===== src/rtl/pipe_ctrl.sv =====
// pipe_ctrl: pipeline sequencer for the RV32IM core.
// Drives the PC stall/jump controls and the IF/ID and ID/EX stall/flush controls.
// It arbitrates EX redirects, load-use hazards, multi-cycle mul/div and instruction-memory wait.
// All control outputs are combinational from the registered state and the current inputs.
module pipe_ctrl #(
    parameter int XLEN       = 32,
    parameter int BOOT_HOLD  = 2,
    parameter int MD_TIMEOUT = 64
) (
    input  logic            clk_i,
    input  logic            rst_i,
    input  logic            ex_jump_req_i,
    input  logic [XLEN-1:0] ex_jump_addr_i,
    input  logic            load_use_i,
    input  logic            md_start_i,
    input  logic            md_done_i,
    input  logic            imem_ready_i,
    output logic            stall_o,
    output logic            je_o,
    output logic [XLEN-1:0] jump_addr_o,
    output logic            stall_id_o,
    output logic            stall_ex_o,
    output logic            flush_id_o,
    output logic            flush_ex_o,
    output logic            md_err_o,
    output logic [1:0]      state_o
);

    typedef enum logic [1:0] {
        BOOT    = 2'd0,
        RUN     = 2'd1,
        MD_WAIT = 2'd2
    } state_t;

    localparam int BOOT_W = (BOOT_HOLD > 1) ? $clog2(BOOT_HOLD) : 1;
    localparam int MD_W   = (MD_TIMEOUT > 1) ? $clog2(MD_TIMEOUT) : 1;

    // With no boot hold the sequencer comes out of reset directly in RUN,
    // so the first cycle after release already accepts traffic.
    localparam state_t RESET_STATE = (BOOT_HOLD == 0) ? RUN : BOOT;

    localparam logic [BOOT_W-1:0] BOOT_LAST = BOOT_W'((BOOT_HOLD > 0) ? BOOT_HOLD - 1 : 0);
    localparam logic [MD_W-1:0]   MD_LAST   = MD_W'((MD_TIMEOUT > 0) ? MD_TIMEOUT - 1 : 0);

    state_t            state;
    state_t            state_next;
    logic [BOOT_W-1:0] boot_cnt;
    logic [MD_W-1:0]   md_cnt;
    logic              pend_v;
    logic [XLEN-1:0]   pend_addr;
    logic              md_err;

    logic              boot_done;
    logic              md_expire;
    logic              md_exit;
    logic              run_free;
    logic              take_pend;
    logic              take_jump;
    logic              take_md;

    // Request decode shared by next-state, output and bookkeeping logic.
    always_comb begin
        boot_done = (boot_cnt == BOOT_LAST);
        md_expire = (md_cnt == MD_LAST) && !md_done_i;
        md_exit   = md_done_i || (md_cnt == MD_LAST);
        // RUN with no held redirect: fresh requests may be considered.
        run_free  = (state == RUN) && !pend_v;
        take_pend = (state == RUN) && pend_v;
        take_jump = run_free && ex_jump_req_i;
        // A jump squashes the mul/div on the wrong path; start+done together needs no wait.
        take_md   = run_free && !ex_jump_req_i && md_start_i && !md_done_i;
    end

    // State register.
    always_ff @(posedge clk_i or negedge rst_i) begin
        if (!rst_i) begin
            state <= RESET_STATE;
        end else begin
            state <= state_next;
        end
    end

    // Next-state selection.
    always_comb begin
        state_next = state;
        case (state)
            BOOT:    if (boot_done) state_next = RUN;
            RUN:     if (take_md)   state_next = MD_WAIT;
            MD_WAIT: if (md_exit)   state_next = RUN;
            default:                state_next = RESET_STATE;
        endcase
    end

    // Boot hold counter: counts cycles spent in BOOT after reset release.
    always_ff @(posedge clk_i or negedge rst_i) begin
        if (!rst_i) begin
            boot_cnt <= '0;
        end else if ((state == BOOT) && !boot_done) begin
            boot_cnt <= boot_cnt + 1'b1;
        end
    end

    // Mul/div wait counter: zeroed on issue, advanced every MD_WAIT cycle.
    always_ff @(posedge clk_i or negedge rst_i) begin
        if (!rst_i) begin
            md_cnt <= '0;
        end else if (take_md) begin
            md_cnt <= '0;
        end else if ((state == MD_WAIT) && !md_exit) begin
            md_cnt <= md_cnt + 1'b1;
        end
    end

    // Held redirect: captured when EX redirects while the ROM is busy, replayed when it frees up.
    always_ff @(posedge clk_i or negedge rst_i) begin
        if (!rst_i) begin
            pend_v    <= 1'b0;
            pend_addr <= '0;
        end else if (take_pend && imem_ready_i) begin
            pend_v    <= 1'b0;
        end else if (take_jump && !imem_ready_i) begin
            pend_v    <= 1'b1;
            pend_addr <= ex_jump_addr_i;
        end
    end

    // Sticky mul/div timeout flag, cleared only by reset.
    always_ff @(posedge clk_i or negedge rst_i) begin
        if (!rst_i) begin
            md_err <= 1'b0;
        end else if ((state == MD_WAIT) && md_expire) begin
            md_err <= 1'b1;
        end
    end

    // Control outputs from state and current requests, highest priority first.
    always_comb begin
        stall_o     = 1'b0;
        je_o        = 1'b0;
        jump_addr_o = '0;
        stall_id_o  = 1'b0;
        stall_ex_o  = 1'b0;
        flush_id_o  = 1'b0;
        flush_ex_o  = 1'b0;
        if (!rst_i) begin
            // Hold the PC and keep both pipe registers empty while in reset.
            stall_o    = 1'b1;
            flush_id_o = 1'b1;
            flush_ex_o = 1'b1;
        end else begin
            case (state)
                BOOT: begin
                    stall_o    = 1'b1;
                    flush_id_o = 1'b1;
                end
                RUN: begin
                    if (pend_v) begin
                        // Keep fetching nothing until the held redirect can be issued.
                        stall_o    = 1'b1;
                        flush_id_o = 1'b1;
                        if (imem_ready_i) begin
                            je_o        = 1'b1;
                            jump_addr_o = pend_addr;
                        end
                    end else if (ex_jump_req_i) begin
                        flush_id_o = 1'b1;
                        flush_ex_o = 1'b1;
                        if (imem_ready_i) begin
                            je_o        = 1'b1;
                            jump_addr_o = ex_jump_addr_i;
                        end else begin
                            stall_o = 1'b1;
                        end
                    end else if (md_start_i && !md_done_i) begin
                        stall_o    = 1'b1;
                        stall_id_o = 1'b1;
                        stall_ex_o = 1'b1;
                    end else if (load_use_i) begin
                        // Freeze fetch/decode one cycle and bubble the consumer out of EX.
                        stall_o    = 1'b1;
                        stall_id_o = 1'b1;
                        flush_ex_o = 1'b1;
                    end else if (!imem_ready_i) begin
                        stall_o    = 1'b1;
                        flush_id_o = 1'b1;
                    end
                end
                MD_WAIT: begin
                    // Release on the done cycle or on timeout so the pipe never deadlocks.
                    if (!md_exit) begin
                        stall_o    = 1'b1;
                        stall_id_o = 1'b1;
                        stall_ex_o = 1'b1;
                    end
                end
                default: begin
                    stall_o    = 1'b1;
                    flush_id_o = 1'b1;
                end
            endcase
        end
    end

    assign md_err_o = md_err;
    assign state_o  = state;

endmodule


===== config.mk =====
export PLATFORM = ihp-sg13g2
export DESIGN_NAME = pipe_ctrl
export DESIGN_NICKNAME = d
export VERILOG_FILES = /design/src/rtl/pipe_ctrl.sv
export SDC_FILE = /design/constraint.sdc
export NUM_CORES = 1
export LEC_CHECK = 0
export ABC_CLOCK_PERIOD_IN_PS = 1400
export BUFFER_PORTS_ARGS = -buffer_cell sg13g2_buf_2
export CELL_PAD_IN_SITES_DETAIL_PLACEMENT = 1
export CELL_PAD_IN_SITES_GLOBAL_PLACEMENT = 2
export CORE_AREA = 22 22 125 148
export CTS_CLUSTER_DIAMETER = 60
export DETAILED_ROUTE_END_ITERATION = 7
export DIE_AREA = 0 0 147 170
export GPL_TIMING_DRIVEN = 1
export HOLD_SLACK_MARGIN = 0.1
export PLACE_DENSITY_LB_ADDON = 0.1
export SYNTH_ARGS = -nofsm -noshare
export SYNTH_HDL_FRONTEND = slang
export SYNTH_SLANG_ARGS = --single-unit

===== constraint.sdc =====
create_clock -name clk_i -period 1.4 [get_ports clk_i]
set_input_delay 0.14 -clock clk_i [delete_from_list [all_inputs] [get_ports clk_i]]
set_output_delay 0.14 -clock clk_i [all_outputs]
set_load 0.01 [all_outputs]

# ---- Word level (Yosys, flattened, before mapping)
# Cells that the tools add are included.
dict set report word_totals {
  reg_bits 43
  inputBits 39
  output_inout_bits 41
  elab_cells 89
}
dict set report op_classes {
  add_sub_neg 2
  eq_ne 6
  n_mux 49
  bitwise_logic 1
  reduce_logical 25
}
# operator n
set op_table {}
lappend op_table {{$mux W32} 6}
lappend op_table {{$mux W1} 33}
lappend op_table {{$logic_and A1 B1 Y1} 13}
lappend op_table {{$mux W6} 2}
lappend op_table {{$pmux W1 S2} 4}
lappend op_table {{$add A6 B1 Y6 const B} 1}
lappend op_table {{$eq A6 B6 Y1 const B} 1}
lappend op_table {{$logic_not A1 Y1} 6}
lappend op_table {{$mux W2} 3}
lappend op_table {{$ne A2 B2 Y1 const B} 3}
lappend op_table {{$pmux W2 S3} 1}
lappend op_table {{$reduce_bool A2 Y1} 2}
lappend op_table {{$reduce_and A3 Y1} 1}
lappend op_table {{$eq A2 B1 Y1 const B} 1}
lappend op_table {{$eq A2 B2 Y1 const B} 1}
lappend op_table {{$logic_not A2 Y1} 1}
lappend op_table {{$reduce_and A2 Y1} 1}
lappend op_table {{$add A1 B1 Y1 const B} 1}
lappend op_table {{$logic_or A1 B1 Y1} 1}
lappend op_table {{$not A1 Y1} 1}

# ---- Depth between registers and ports, before layout
# Gate-level depths: netlist of run 1.
dict set report depth {
  depth_word 7
  mapped_depth 5
  mapped_depth_nobuf 4
}

# ---- Worst setup path before layout of run 1
# OpenSTA, ideal clock, no wires.
dict set report synth_path {
  kind {reg2reg}
  start {register state[0], in the netlist state_o[0]}
  end {register pend_addr[10]}
  setup_time_ns 0.122
  arrival_ns 1.027
  required_ns 1.278
  slack_ns 0.251
  path_stages_with_launch 6
  n_path_buf 1
  synth_period_minus_slack_ns 1.149
  path_cell_list {dfrbpq_1 -> nor2b_2 -> nand2b_2 -> nor3_2 -> buf_8 -> mux2_1}
}
dict set report synth_between {
  elab_chain_len 5
  word_cells_on_any_way 8
  cone_classes {eq/ne: 1; bitwise: 1; reduce/logical: 6}
}
# element line_no
set synth_lines {}
lappend synth_lines {{start, declared} 45} ;# state_t state;
lappend synth_lines {{start signal, assigned} 79} ;# state <= state_next;
lappend synth_lines {{$eq A2 B1 Y1 (*)} {67, 68}}
lappend synth_lines {{$logic_and A1 B1 Y1, on equally long branches} {67, 68}}
lappend synth_lines {{$logic_and A1 B1 Y1, on equally long branches} {69, 119}}
lappend synth_lines {{$logic_and A1 B1 Y1 or $not A1 Y1 (tied branches)} --}
lappend synth_lines {{$reduce_and A2 Y1 (no line) (*)} --}
lappend synth_lines {{end signal, assigned} 123} ;# pend_addr <= ex_jump_addr_i;
lappend synth_lines {{end, declared} 50} ;# logic [XLEN-1:0] pend_addr;
# Mark *: on every way between the ends. The rest lies on a longest branch, timed or not.
# A chain may end at the register's enable or synchronous reset.

# ---- Worst setup path after layout of run 1
dict set report layout_path {
  start {register pend_v}
  end {output jump_addr_o[9]}
}
dict set report layout_between {
  elab_chain_len 3
}
# element line_no
set layout_lines {}
lappend layout_lines {{start, declared} 49} ;# logic pend_v;
lappend layout_lines {{start signal, assigned} 117} ;# pend_v <= 1'b0;
lappend layout_lines {{start signal, assigned} 120} ;# pend_v <= 1'b0;
lappend layout_lines {{start signal, assigned} 122} ;# pend_v <= 1'b1;
lappend layout_lines {{$mux W32} 157} ;# if (pend_v) begin
lappend layout_lines {{$mux W32} 151} ;# case (state)
lappend layout_lines {{$mux W32} 145} ;# if (!rst_i) begin
lappend layout_lines {{end, declared} 20} ;# output logic [XLEN-1:0] jump_addr_o,
# No other way between the ends.

==> results.sh, run 1 <==
export IMPL_status="complete, no violations"
export IMPL_netlist_area_um2=4052
export IMPL_cts_sinks=43
export IMPL_htreeDepth=3
export IMPL_finClkSkew_ns=0.006430
export IMPL_areaGrowthSynthToFinish_pct=36.72
export IMPL_syn_avg_cell_area_um2=18.33
export IMPL_synth_net_count=260
export IMPL_final_layout_size_suffix_gt1_share_pct=31.13
export IMPL_finalPower_mw=4.148
export IMPL_taps=0
export IMPL_cp_max_fo=6
export IMPL_syn_inst=221
export IMPL_tns_ns=0
export IMPL_rsz0062_at_grt="no"
export IMPL_avgRoutedWirePerCell_um=28.29
export IMPL_grt_max_degree=9
export IMPL_worstPathRequired_ns=1.26
export IMPL_gr_total_overflow=0
export IMPL_gp_congestion=0.5622
export IMPL_clkTransAtPathRegs_ns=0.04
export IMPL_period_share_pct=91.98
export IMPL_route_detailed_drc=0
export IMPL_grt_pass1_wl_um=15650
export IMPL_wl_metal4_um=5
export IMPL_ys_seq_area_share_pct=52.01
export IMPL_drt_iter0_drc=61
export IMPL_die_area_um2=24990
export IMPL_finalCriticalPeriod_ns=1.288
export IMPL_relSlewSlack_pct=90.70
export IMPL_worstMarginPinSlew_ns=0.2332
export IMPL_ant_nets=0
export IMPL_finalHoldViolCount=0
export IMPL_clockRootBuffer="buf_4"
export IMPL_antenna_found_initial=0
export IMPL_hold_path_class="input pin to flop"
export IMPL_grt_usage_pct=5.681
export IMPL_cp_data_arrival_time_ns=1.15
export IMPL_setup_viol=0
export IMPL_stdcell_count=363
export IMPL_synthTopCellsByArea="dfrbpq_1 (52%), mux2_1 (16%), a22oi_1 (8.8%)"
export IMPL_wl_metal2_um=5468
export IMPL_numCtsBuffers=9
export IMPL_wl_um=10270
export IMPL_crit_type="flop to output port"
export IMPL_insertion_delay_ns=0.23
export IMPL_synth_top_area_share_pct=52.01
export IMPL_num_vias=2081
export IMPL_reg2reg_slack_ns=0.12
export IMPL_synth_largest_area_cell="dfrbpq_1"
export IMPL_maxSlewViolCount=0
export IMPL_wl_metal3_um=4796
export IMPL_startpoint_type="flop"
export IMPL_avgViaCountPerCell=5.733
export IMPL_synth_cell_types=22
export IMPL_yosys_warnings=1
export IMPL_portBuffers=79
export IMPL_die_h_um=170
export IMPL_coreArea_um2=12810
export IMPL_fp_row_count=33
export IMPL_start_util_pct=31.62
export IMPL_hpwl_um=7800
export IMPL_die_w_um=147
export IMPL_peakVddDrop_mv=4.015
export IMPL_grt_pass1_vias=2336
export IMPL_fmax_mhz=776.5
export IMPL_placed_cells_incl_taps=319
export IMPL_drt_first_pass_iters=5
export IMPL_cts_tree="done"
export IMPL_diodes=0
export IMPL_end_kind="output port"
export IMPL_nets=399
export IMPL_maxCapViolCount=0
export IMPL_drv_fanout=0
export IMPL_clk_path_buf_depth=2
export IMPL_fill_cells=894
export IMPL_synth_seq_cells=43
export IMPL_ios=80
export IMPL_p_per_area_nw_per_um2=748.9
export IMPL_p_leak_nw=455.8
export IMPL_utilization_pct=43.23
## final cells by class
| class | instances | area, um2 | area share [%] |
|---|---|---|---|
| clock inverter | 5 | 27.22 | 0.4913 |
| inverter | 9 | 48.99 | 0.8844 |
| timing repair buffer | 141 | 1459 | 26.33 |
| multi-input combinational | 156 | 1765 | 31.87 |
| clock buffer | 9 | 130.6 | 2.358 |
| sequential | 43 | 2108 | 38.06 |
## synthesized netlist by cell type
library cell	n
nor3_2	1
inv_1	9
nand2b_1	2
a21o_1	1
o21ai_1	6
a22oi_1	33
or2_1	2
dfrbpq_1	43
buf_1	10
nor2b_2	1
a221oi_1	1
nand3_1	3
nor3_1	6
nor2_1	38
nand2b_2	1
buf_8	3
mux2_1	36
and2_1	6
a21oi_1	8
nand4_1	2
nand2_1	5
nor2b_1	4
## stage by stage
| step | area, um2 | hold WS (ns) | worst slack (ns) |
|---|---|---|---|
| finish | 5539 | 0.1200 | 0.1122 |
| CTS | 5314 | 0.1019 | 0.003043 |
| detailed placement | 4875 | 0.2773 | 0.08708 |
| floorplan | 4052 | 0.2119 | 0.2515 |
| global placement | 4875 | 0.2731 | 0.1395 |
| global route | 5539 | 0.1013 | 0.0007664 |
## cell usage in the layout, fill, tap and decap left out, drive strengths merged
cell type	count
nand2	5
or2	2
buf	122
a21o	1
dlygate4sd3	28
nor2b	5
inv	14
a21oi	8
a221oi	1
dfrbpq	43
mux2	36
nor2	38
nand3	3
and2	6
nor3	7
nand4	2
a22oi	33
nand2b	3
o21ai	6
## cells by family after synthesis
logic type             count (synthesis)  synth area share [%]
AND/OR/NAND/NOR                       71                 14.47
multiplexers                          36                 16.13
flip-flops                            43                 52.01
AO/OA/AOI/OAI                         49                 12.65
buffers and inverters                 22                 4.748
## sequential cells by signal, summed over array words and instances (netlist names)
name	cells
pend_v	1
state_o	2
boot_cnt	1
pend_addr	32
md_err_o	1
md_cnt	6
## report_power, final
part	internal, mW	switching [mW]
combinational	0.613	0.486
sequential	2.34	0.179
clock	0.247	0.281
total	3.20	0.946
## what timing repair did
| action | 4_1_cts | 5_1_grt |
|---|---|---|
| setup buffers | 2 | 0 |
| setup endpoints to repair | 24 | 57 |
| endpoints found under the hold margin | 16 | 12 |
| resized for setup | 2 | 12 |
| gates cloned | 0 | 0 |
| hold buffers | 16 | 12 |
## routing by layer
layer,global-route usage (%),part of all wire (%),vias up
Metal5,0,0,-
Metal4,0,0.049,0
Metal3,9.449,47,2
Metal2,13.76,53,972
Metal1,-,-,1107
## final timing paths
kind	from	end	cells past startpoint
setup / recovery	pend_v	jump_addr_o[9]	6
hold / removal	ex_jump_addr_i[12]	pend_addr[12]	2
setup reg to reg	state_o[0]	pend_addr[26]	7
hold reg to reg	md_err_o	md_err_o	1
max in group asynchronous	rst_i	pend_addr[6]	4
min in group asynchronous	rst_i	state_o[0]	1
## critical path: stages, from the launching register on
cell	delay [ns]
dfrbpq_1	0.23
nor3_2	0.12
buf_2	0.13
buf_1	0.15
a22oi_1	0.11
nor2_1	0.08
buf_2	0.10
Note: power is estimated with default switching activity, not from simulation.
==> run 2, diff against run 1 <==
--- a/config.mk
+++ b/config.mk
@@ -5,14 +5,15 @@
 export SDC_FILE = /design/constraint.sdc
 export NUM_CORES = 1
 export LEC_CHECK = 0
+export ABC_AREA = 1
 export ABC_CLOCK_PERIOD_IN_PS = 1400
 export BUFFER_PORTS_ARGS = -buffer_cell sg13g2_buf_2
 export CELL_PAD_IN_SITES_DETAIL_PLACEMENT = 1
 export CELL_PAD_IN_SITES_GLOBAL_PLACEMENT = 2
-export CORE_AREA = 22 22 125 148
+export CORE_AREA = 22 22 125 149
 export CTS_CLUSTER_DIAMETER = 60
 export DETAILED_ROUTE_END_ITERATION = 7
-export DIE_AREA = 0 0 147 170
+export DIE_AREA = 0 0 147 171
 export GPL_TIMING_DRIVEN = 1
 export HOLD_SLACK_MARGIN = 0.1
 export PLACE_DENSITY_LB_ADDON = 0.1
==> run 2 against run 1 <==
Effect of this change:
- die area is 0.59% higher
- sequential power is 2% higher
- utilization increased by 0.95 points
- highest routed layer unchanged
==> results.sh, run 2 <==
export IMPL_status="complete, no violations"
export IMPL_grt_max_degree=9
export IMPL_slowest_stage="dfrbpq_1"
export IMPL_grt_pass1_vias=2307
export IMPL_comb_power_share_pct=26.7
export IMPL_finalHoldViolCount=0
export IMPL_p_leak_nw=451.5
export IMPL_cp_max_fo=7
export IMPL_clkPwrFrac_pct=12.7
export IMPL_portBuffers=79
export IMPL_relSlewSlack_pct=90.42
export IMPL_top_register="pend_addr"
export IMPL_cp_depth=6
export IMPL_hpwl_um=7828
export IMPL_netlist_area_um2=4106
export IMPL_htreeDepth=3
export IMPL_fill_cells=891
export IMPL_post_place_ws_ns=0.1803
export IMPL_cp_data_arrival_time_ns=1.15
export IMPL_fmax_mhz=777.0
export IMPL_cts_sinks=43
export IMPL_peakVddDrop_mv=6.880
export IMPL_tns_ns=0
export IMPL_clk_path_buf_depth=2
export IMPL_grt_usage_pct=5.671
export IMPL_numCtsBuffers=9
export IMPL_final_layout_size_suffix_gt1_share_pct=30.81
export IMPL_wl_um=10380
export IMPL_finClkSkew_ns=0.002299
export IMPL_period_share_pct=91.93
export IMPL_drt_first_pass_iters=4
export IMPL_ios=80
export IMPL_end_kind="output port"
export IMPL_final_cell_mix="buf_2 (93), dfrbpq_1 (43), nor2_1 (38)"
export IMPL_insertion_delay_ns=0.23
export IMPL_antenna_found_initial=0
export IMPL_synth_largest_area_cell="dfrbpq_1"
export IMPL_clkTransAtPathRegs_ns=0.05
export IMPL_clockRootBuffer="buf_4"
export IMPL_die_h_um=171
export IMPL_diodes=0
export IMPL_maxCapViolCount=0
export IMPL_stdcell_count=383
export IMPL_synth_most_common_cell="dfrbpq_1"
export IMPL_synth_commonest_cells="dfrbpq_1 (43), nor2_1 (39), a22oi_1 (33), mux2_1 (32), nand2_1 (22)"
export IMPL_areaGrowthSynthToFinish_pct=37.87
export IMPL_synth_cell_types=22
export IMPL_synth_net_count=272
export IMPL_drt_iter0_drc=80
export IMPL_crit_buf_inv=1
export IMPL_crit_family="simple AND/OR/NAND/NOR gates"
export IMPL_placed_cells_incl_taps=325
export IMPL_fin_ws_ns=0.1130
export IMPL_hold_path_class="input pin to flop"
export IMPL_largest_reg_flops=32
export IMPL_ant_nets=0
export IMPL_slowest_delay_ns=0.23
export IMPL_start_util_pct=32.04
export IMPL_num_vias=2145
export IMPL_yosys_warnings=1
export IMPL_syn_avg_cell_area_um2=17.62
export IMPL_startpoint_type="flop"
export IMPL_worstPathRequired_ns=1.26
export IMPL_maxSlewViolCount=0
export IMPL_p_sw_share_pct=23.44
export IMPL_avgViaCountPerCell=5.601
export IMPL_synth_flop_cell="dfrbpq_1"
export IMPL_worstMarginPinSlew_ns=0.2403
export IMPL_p_sw_mw=0.9940
export IMPL_final_common_cell="buf_2"
export IMPL_seqPwrFrac_pct=60.6
export IMPL_coreArea_um2=12810
export IMPL_drv_fanout=0
export IMPL_worstRegToRegCells=7
export IMPL_avgRoutedWirePerCell_um=27.09
export IMPL_hold_depth=2
export IMPL_synth_seq_cells=43
export IMPL_path_cells="nand2_2, nor2_2, nand3_1, nand2_2, a21oi_1, buf_2"
export IMPL_path_common_cell="nand2_2"
export IMPL_synthTopCellsByArea="dfrbpq_1 (51%), mux2_1 (14%), a22oi_1 (8.7%)"
export IMPL_nets=419
export IMPL_setup_viol=0
export IMPL_route_detailed_drc=0
export IMPL_finalCriticalPeriod_ns=1.287
export IMPL_cts_tree="done"
export IMPL_gr_total_overflow=0
export IMPL_syn_inst=233
export IMPL_grt_pass1_wl_um=15490
export IMPL_fp_row_count=33
export IMPL_crit_type="flop to output port"
export IMPL_p_per_area_nw_per_um2=749.2
export IMPL_internal_power_mw=3.247
export IMPL_die_area_um2=25140
export IMPL_gp_congestion=0.5520
export IMPL_finalPower_mw=4.241
export IMPL_die_w_um=147
export IMPL_taps=0
export IMPL_ys_seq_area_share_pct=51.32
export IMPL_synth_top_area_share_pct=51.32
## run 2: metal layers
metal	part of all wire (%)	wire, um	global-route usage (%)
Metal2	58	5992	14.99
Metal3	42	4377	8.517
Metal5	0	0	0
Metal4	0.039	4	0
## run 2: through the flow
step / cell area [um2] / hold slack (ns) / util (%)
finish: 5661 / 0.1119 / 44.18
global route: 5661 / 0.1019 / 44.18
CTS: 5284 / 0.1001 / 41.23
detailed placement: 4888 / 0.2835 / 38.15
global placement: 4888 / 0.2794 / 38.15
floorplan: 4106 / 0.2190 / -
## run 2: kinds of logic after synthesis
family,Yosys count,synth area share [%]
flip-flops,43,51.32
multiplexers,32,14.14
AND/OR/NAND/NOR,86,17.06
AO/OA/AOI/OAI,43,10.93
XOR/XNOR,3,1.061
buffers and inverters,26,5.481
## run 2: final timing paths
path	start	to	slack (ns)
worst max-delay path	md_cnt[0]	stall_id_o	0.11
worst min-delay path	ex_jump_addr_i[23]	pend_addr[23]	0.11
worst max register to register	state_o[0]	pend_addr[31]	0.17
worst min register to register	boot_cnt	boot_cnt	0.29
max in group asynchronous	rst_i	pend_addr[14]	0.71
min in group asynchronous	rst_i	md_cnt[1]	0.16
## run 2: what timing repair did
action,CTS,global route
hold buffers,13,16
hold endpoints to repair,13,16
setup buffers,3,12
pin swaps,2,6
gates resized for setup,1,9
setup endpoints to repair,32,35
## run 2: layout make-up
| class | instances | area [um2] | share of cell area (%) |
|---|---|---|---|
| clock buffers | 9 | 130.6 | 2.308 |
| clock inverters | 5 | 27.22 | 0.4808 |
| inverters | 13 | 79.83 | 1.410 |
| multi-input cells | 164 | 1782 | 31.47 |
| flip-flops and latches | 43 | 2107 | 37.21 |
| repair buffers | 149 | 1535 | 27.12 |
## run 2: power groups by stage
stage               combinational [mW]  clock [mW]  sequential, mW
floorplan                        0.715           0            2.55
global placement                  1.05           0            2.58
detailed placement                1.05           0            2.59
CTS                               1.09       0.560            2.57
global route                      1.26       0.608            2.60
finish                            1.13       0.538            2.57
==> run 3, diff against run 2 <==
--- a/config.mk
+++ b/config.mk
@@ -10,10 +10,10 @@
 export BUFFER_PORTS_ARGS = -buffer_cell sg13g2_buf_2
 export CELL_PAD_IN_SITES_DETAIL_PLACEMENT = 1
 export CELL_PAD_IN_SITES_GLOBAL_PLACEMENT = 2
-export CORE_AREA = 22 22 125 149
+export CORE_AREA = 25 25 128 152
 export CTS_CLUSTER_DIAMETER = 60
 export DETAILED_ROUTE_END_ITERATION = 7
-export DIE_AREA = 0 0 147 171
+export DIE_AREA = 0 0 153 177
 export GPL_TIMING_DRIVEN = 1
 export HOLD_SLACK_MARGIN = 0.1
 export PLACE_DENSITY_LB_ADDON = 0.1
==> run 3 against run 2 <==
Effect of this change:
- via count down 2.1%
- clock skew up 0.0085 ns
- utilization down 0.67 points
- hold slack better by 0.013 ns
- clock power about the same
- critical endpoint is now jump_addr_o[13]
==> results.sh, run 3 (synthesis gave the netlist of run 2 again) <==
export IMPL_relSlewSlack_pct=90.08
export IMPL_worstMarginPinSlew_ns=0.2487
export IMPL_die_w_um=153
export IMPL_finalHoldViolCount=0
export IMPL_largest_reg_flops=32
export IMPL_cts_sinks=43
export IMPL_hold_slack_ns=0.1247
export IMPL_antenna_found_initial=0
export IMPL_clk_path_buf_depth=2
export IMPL_fmax_mhz=777.9
export IMPL_diodes=0
export IMPL_portBuffers=79
export IMPL_peakVddDrop_mv=7.498
export IMPL_fill_cells=896
export IMPL_crit_type="flop to output port"
export IMPL_wl_um=10540
export IMPL_setup_viol=0
export IMPL_crit_buf_inv=4
export IMPL_multiInputGateArea_um2=1778
export IMPL_finalPower_mw=4.220
export IMPL_top_register="pend_addr"
export IMPL_maxSlewViolCount=0
export IMPL_drt_iter0_drc=97
export IMPL_grt_pass1_wl_um=15800
export IMPL_ios=80
export IMPL_tns_ns=0
export IMPL_status="complete, no violations"
export IMPL_worstPathRequired_ns=1.26
export IMPL_placed_cells_incl_taps=329
export IMPL_cp_data_arrival_time_ns=1.15
export IMPL_final_cell_mix="buf_2 (86), dfrbpq_1 (42), nor2_1 (38)"
export IMPL_num_vias=2099
export IMPL_cp_max_fo=8
export IMPL_avgRoutedWirePerCell_um=28.25
export IMPL_finClkSkew_ns=0.01082
export IMPL_route_detailed_drc=0
export IMPL_coreArea_um2=12750
export IMPL_nets=409
export IMPL_die_h_um=177
export IMPL_end_kind="output port"
export IMPL_final_common_cell="buf_2"
export IMPL_fp_row_count=33
export IMPL_gr_total_overflow=0
export IMPL_die_area_um2=27080
export IMPL_drv_fanout=0
export IMPL_ant_nets=0
export IMPL_clockRootBuffer="buf_4"
export IMPL_p_leak_nw=454.3
export IMPL_stdcell_count=373
export IMPL_taps=0
export IMPL_grt_usage_pct=5.270
export IMPL_gp_congestion=0.5330
export IMPL_maxCapViolCount=0
export IMPL_placed_area_um2=4903
export IMPL_final_layout_size_suffix_gt1_share_pct=30.03
export IMPL_path_common_cell="buf_4"
export IMPL_slowest_delay_ns=0.23
export IMPL_finalCriticalPeriod_ns=1.286
export IMPL_avgViaCountPerCell=5.627
export IMPL_insertion_delay_ns=0.23
export IMPL_p_per_area_nw_per_um2=760.6
export IMPL_grt_max_degree=9
export IMPL_clkTransAtPathRegs_ns=0.04
export IMPL_path_cells="nand2_1, inv_4, buf_4, buf_4, a22oi_1, nor2_1, buf_2"
export IMPL_crit_family="buffers and inverters"
export IMPL_cts_tree="done"
export IMPL_areaGrowthSynthToFinish_pct=35.13
export IMPL_final_cell_area_um2=5548
export IMPL_period_share_pct=91.83
export IMPL_hpwl_um=8205
export IMPL_seq_area_um2=2108
export IMPL_htreeDepth=3
export IMPL_numCtsBuffers=9
export IMPL_drt_first_pass_iters=4
export IMPL_slowest_stage="dfrbpq_1"
export IMPL_start_util_pct=32.20
export IMPL_rsz0062_at_grt="no"
export IMPL_grt_pass1_vias=2321
export IMPL_hold_path_class="input pin to flop"
export IMPL_startpoint_type="flop"
[run 3: worst reg2reg max path, stage delays in order (launching register included)]
cell and delay [ns]:
dfrbpq_2 0.23, inv_2 0.05, nor3_2 0.10, buf_1 0.14, nand3_1 0.10, buf_2 0.12
buf_1 0.19, mux2_1 0.18
[run 3: report_power, final]
group          switching, mW  total [mW]  internal [mW]
Combinational          0.506        1.11          0.605
Clock                  0.292       0.539          0.247
Sequential             0.188        2.57           2.38
Total                  0.986        4.22           3.23
[run 3: per-layer routing]
layer | up-vias | track usage [%] | wire length (um)
Metal5 | - | 0 | 0
Metal4 | 0 | 0 | 155
Metal3 | 15 | 8.502 | 4690
Metal2 | 960 | 13.13 | 5694
Metal1 | 1124 | - | -
[run 3: what timing repair did]
action                                 4_1_cts  5_1_grt
endpoints found under the hold margin       14       11
setup endpoints to repair                   19       32
hold buffers                                14       11
gates cloned                                 0        0
pin swaps                                    2        1
gates resized for setup                      4        9
setup buffers                                2        3
[run 3: area by class of cell]
type	count	share of cell area [%]
inverter	13	1.504
clock buffer	9	2.354
clock inverter	5	0.4905
multi-input combinational	164	32.05
timing repair buffer	139	25.61
sequential	43	38.00
[run 3: per-stage QoR]
stage | utilization [%] | worst slack (ns)
after floorplan | - | 0.4378
after global placement | 38.44 | 0.1843
after detailed placement | 38.44 | 0.2023
after CTS | 41.64 | 0.02003
after global routing | 43.51 | 0.003498
final | 43.51 | 0.1144
[run 3: path summary, 6_finish.rpt]
check                                         from              end  slack (ns)  cells past startpoint
max in group asynchronous                    rst_i    pend_addr[14]        0.70                      4
worst max-delay path                        pend_v  jump_addr_o[13]        0.11                      7
worst min register to register            md_err_o         md_err_o        0.28                      1
min in group asynchronous                    rst_i        md_cnt[0]        0.13                      1
worst min-delay path            ex_jump_addr_i[15]    pend_addr[15]        0.12                      2
worst max register to register          state_o[0]     pend_addr[5]        0.17                      7
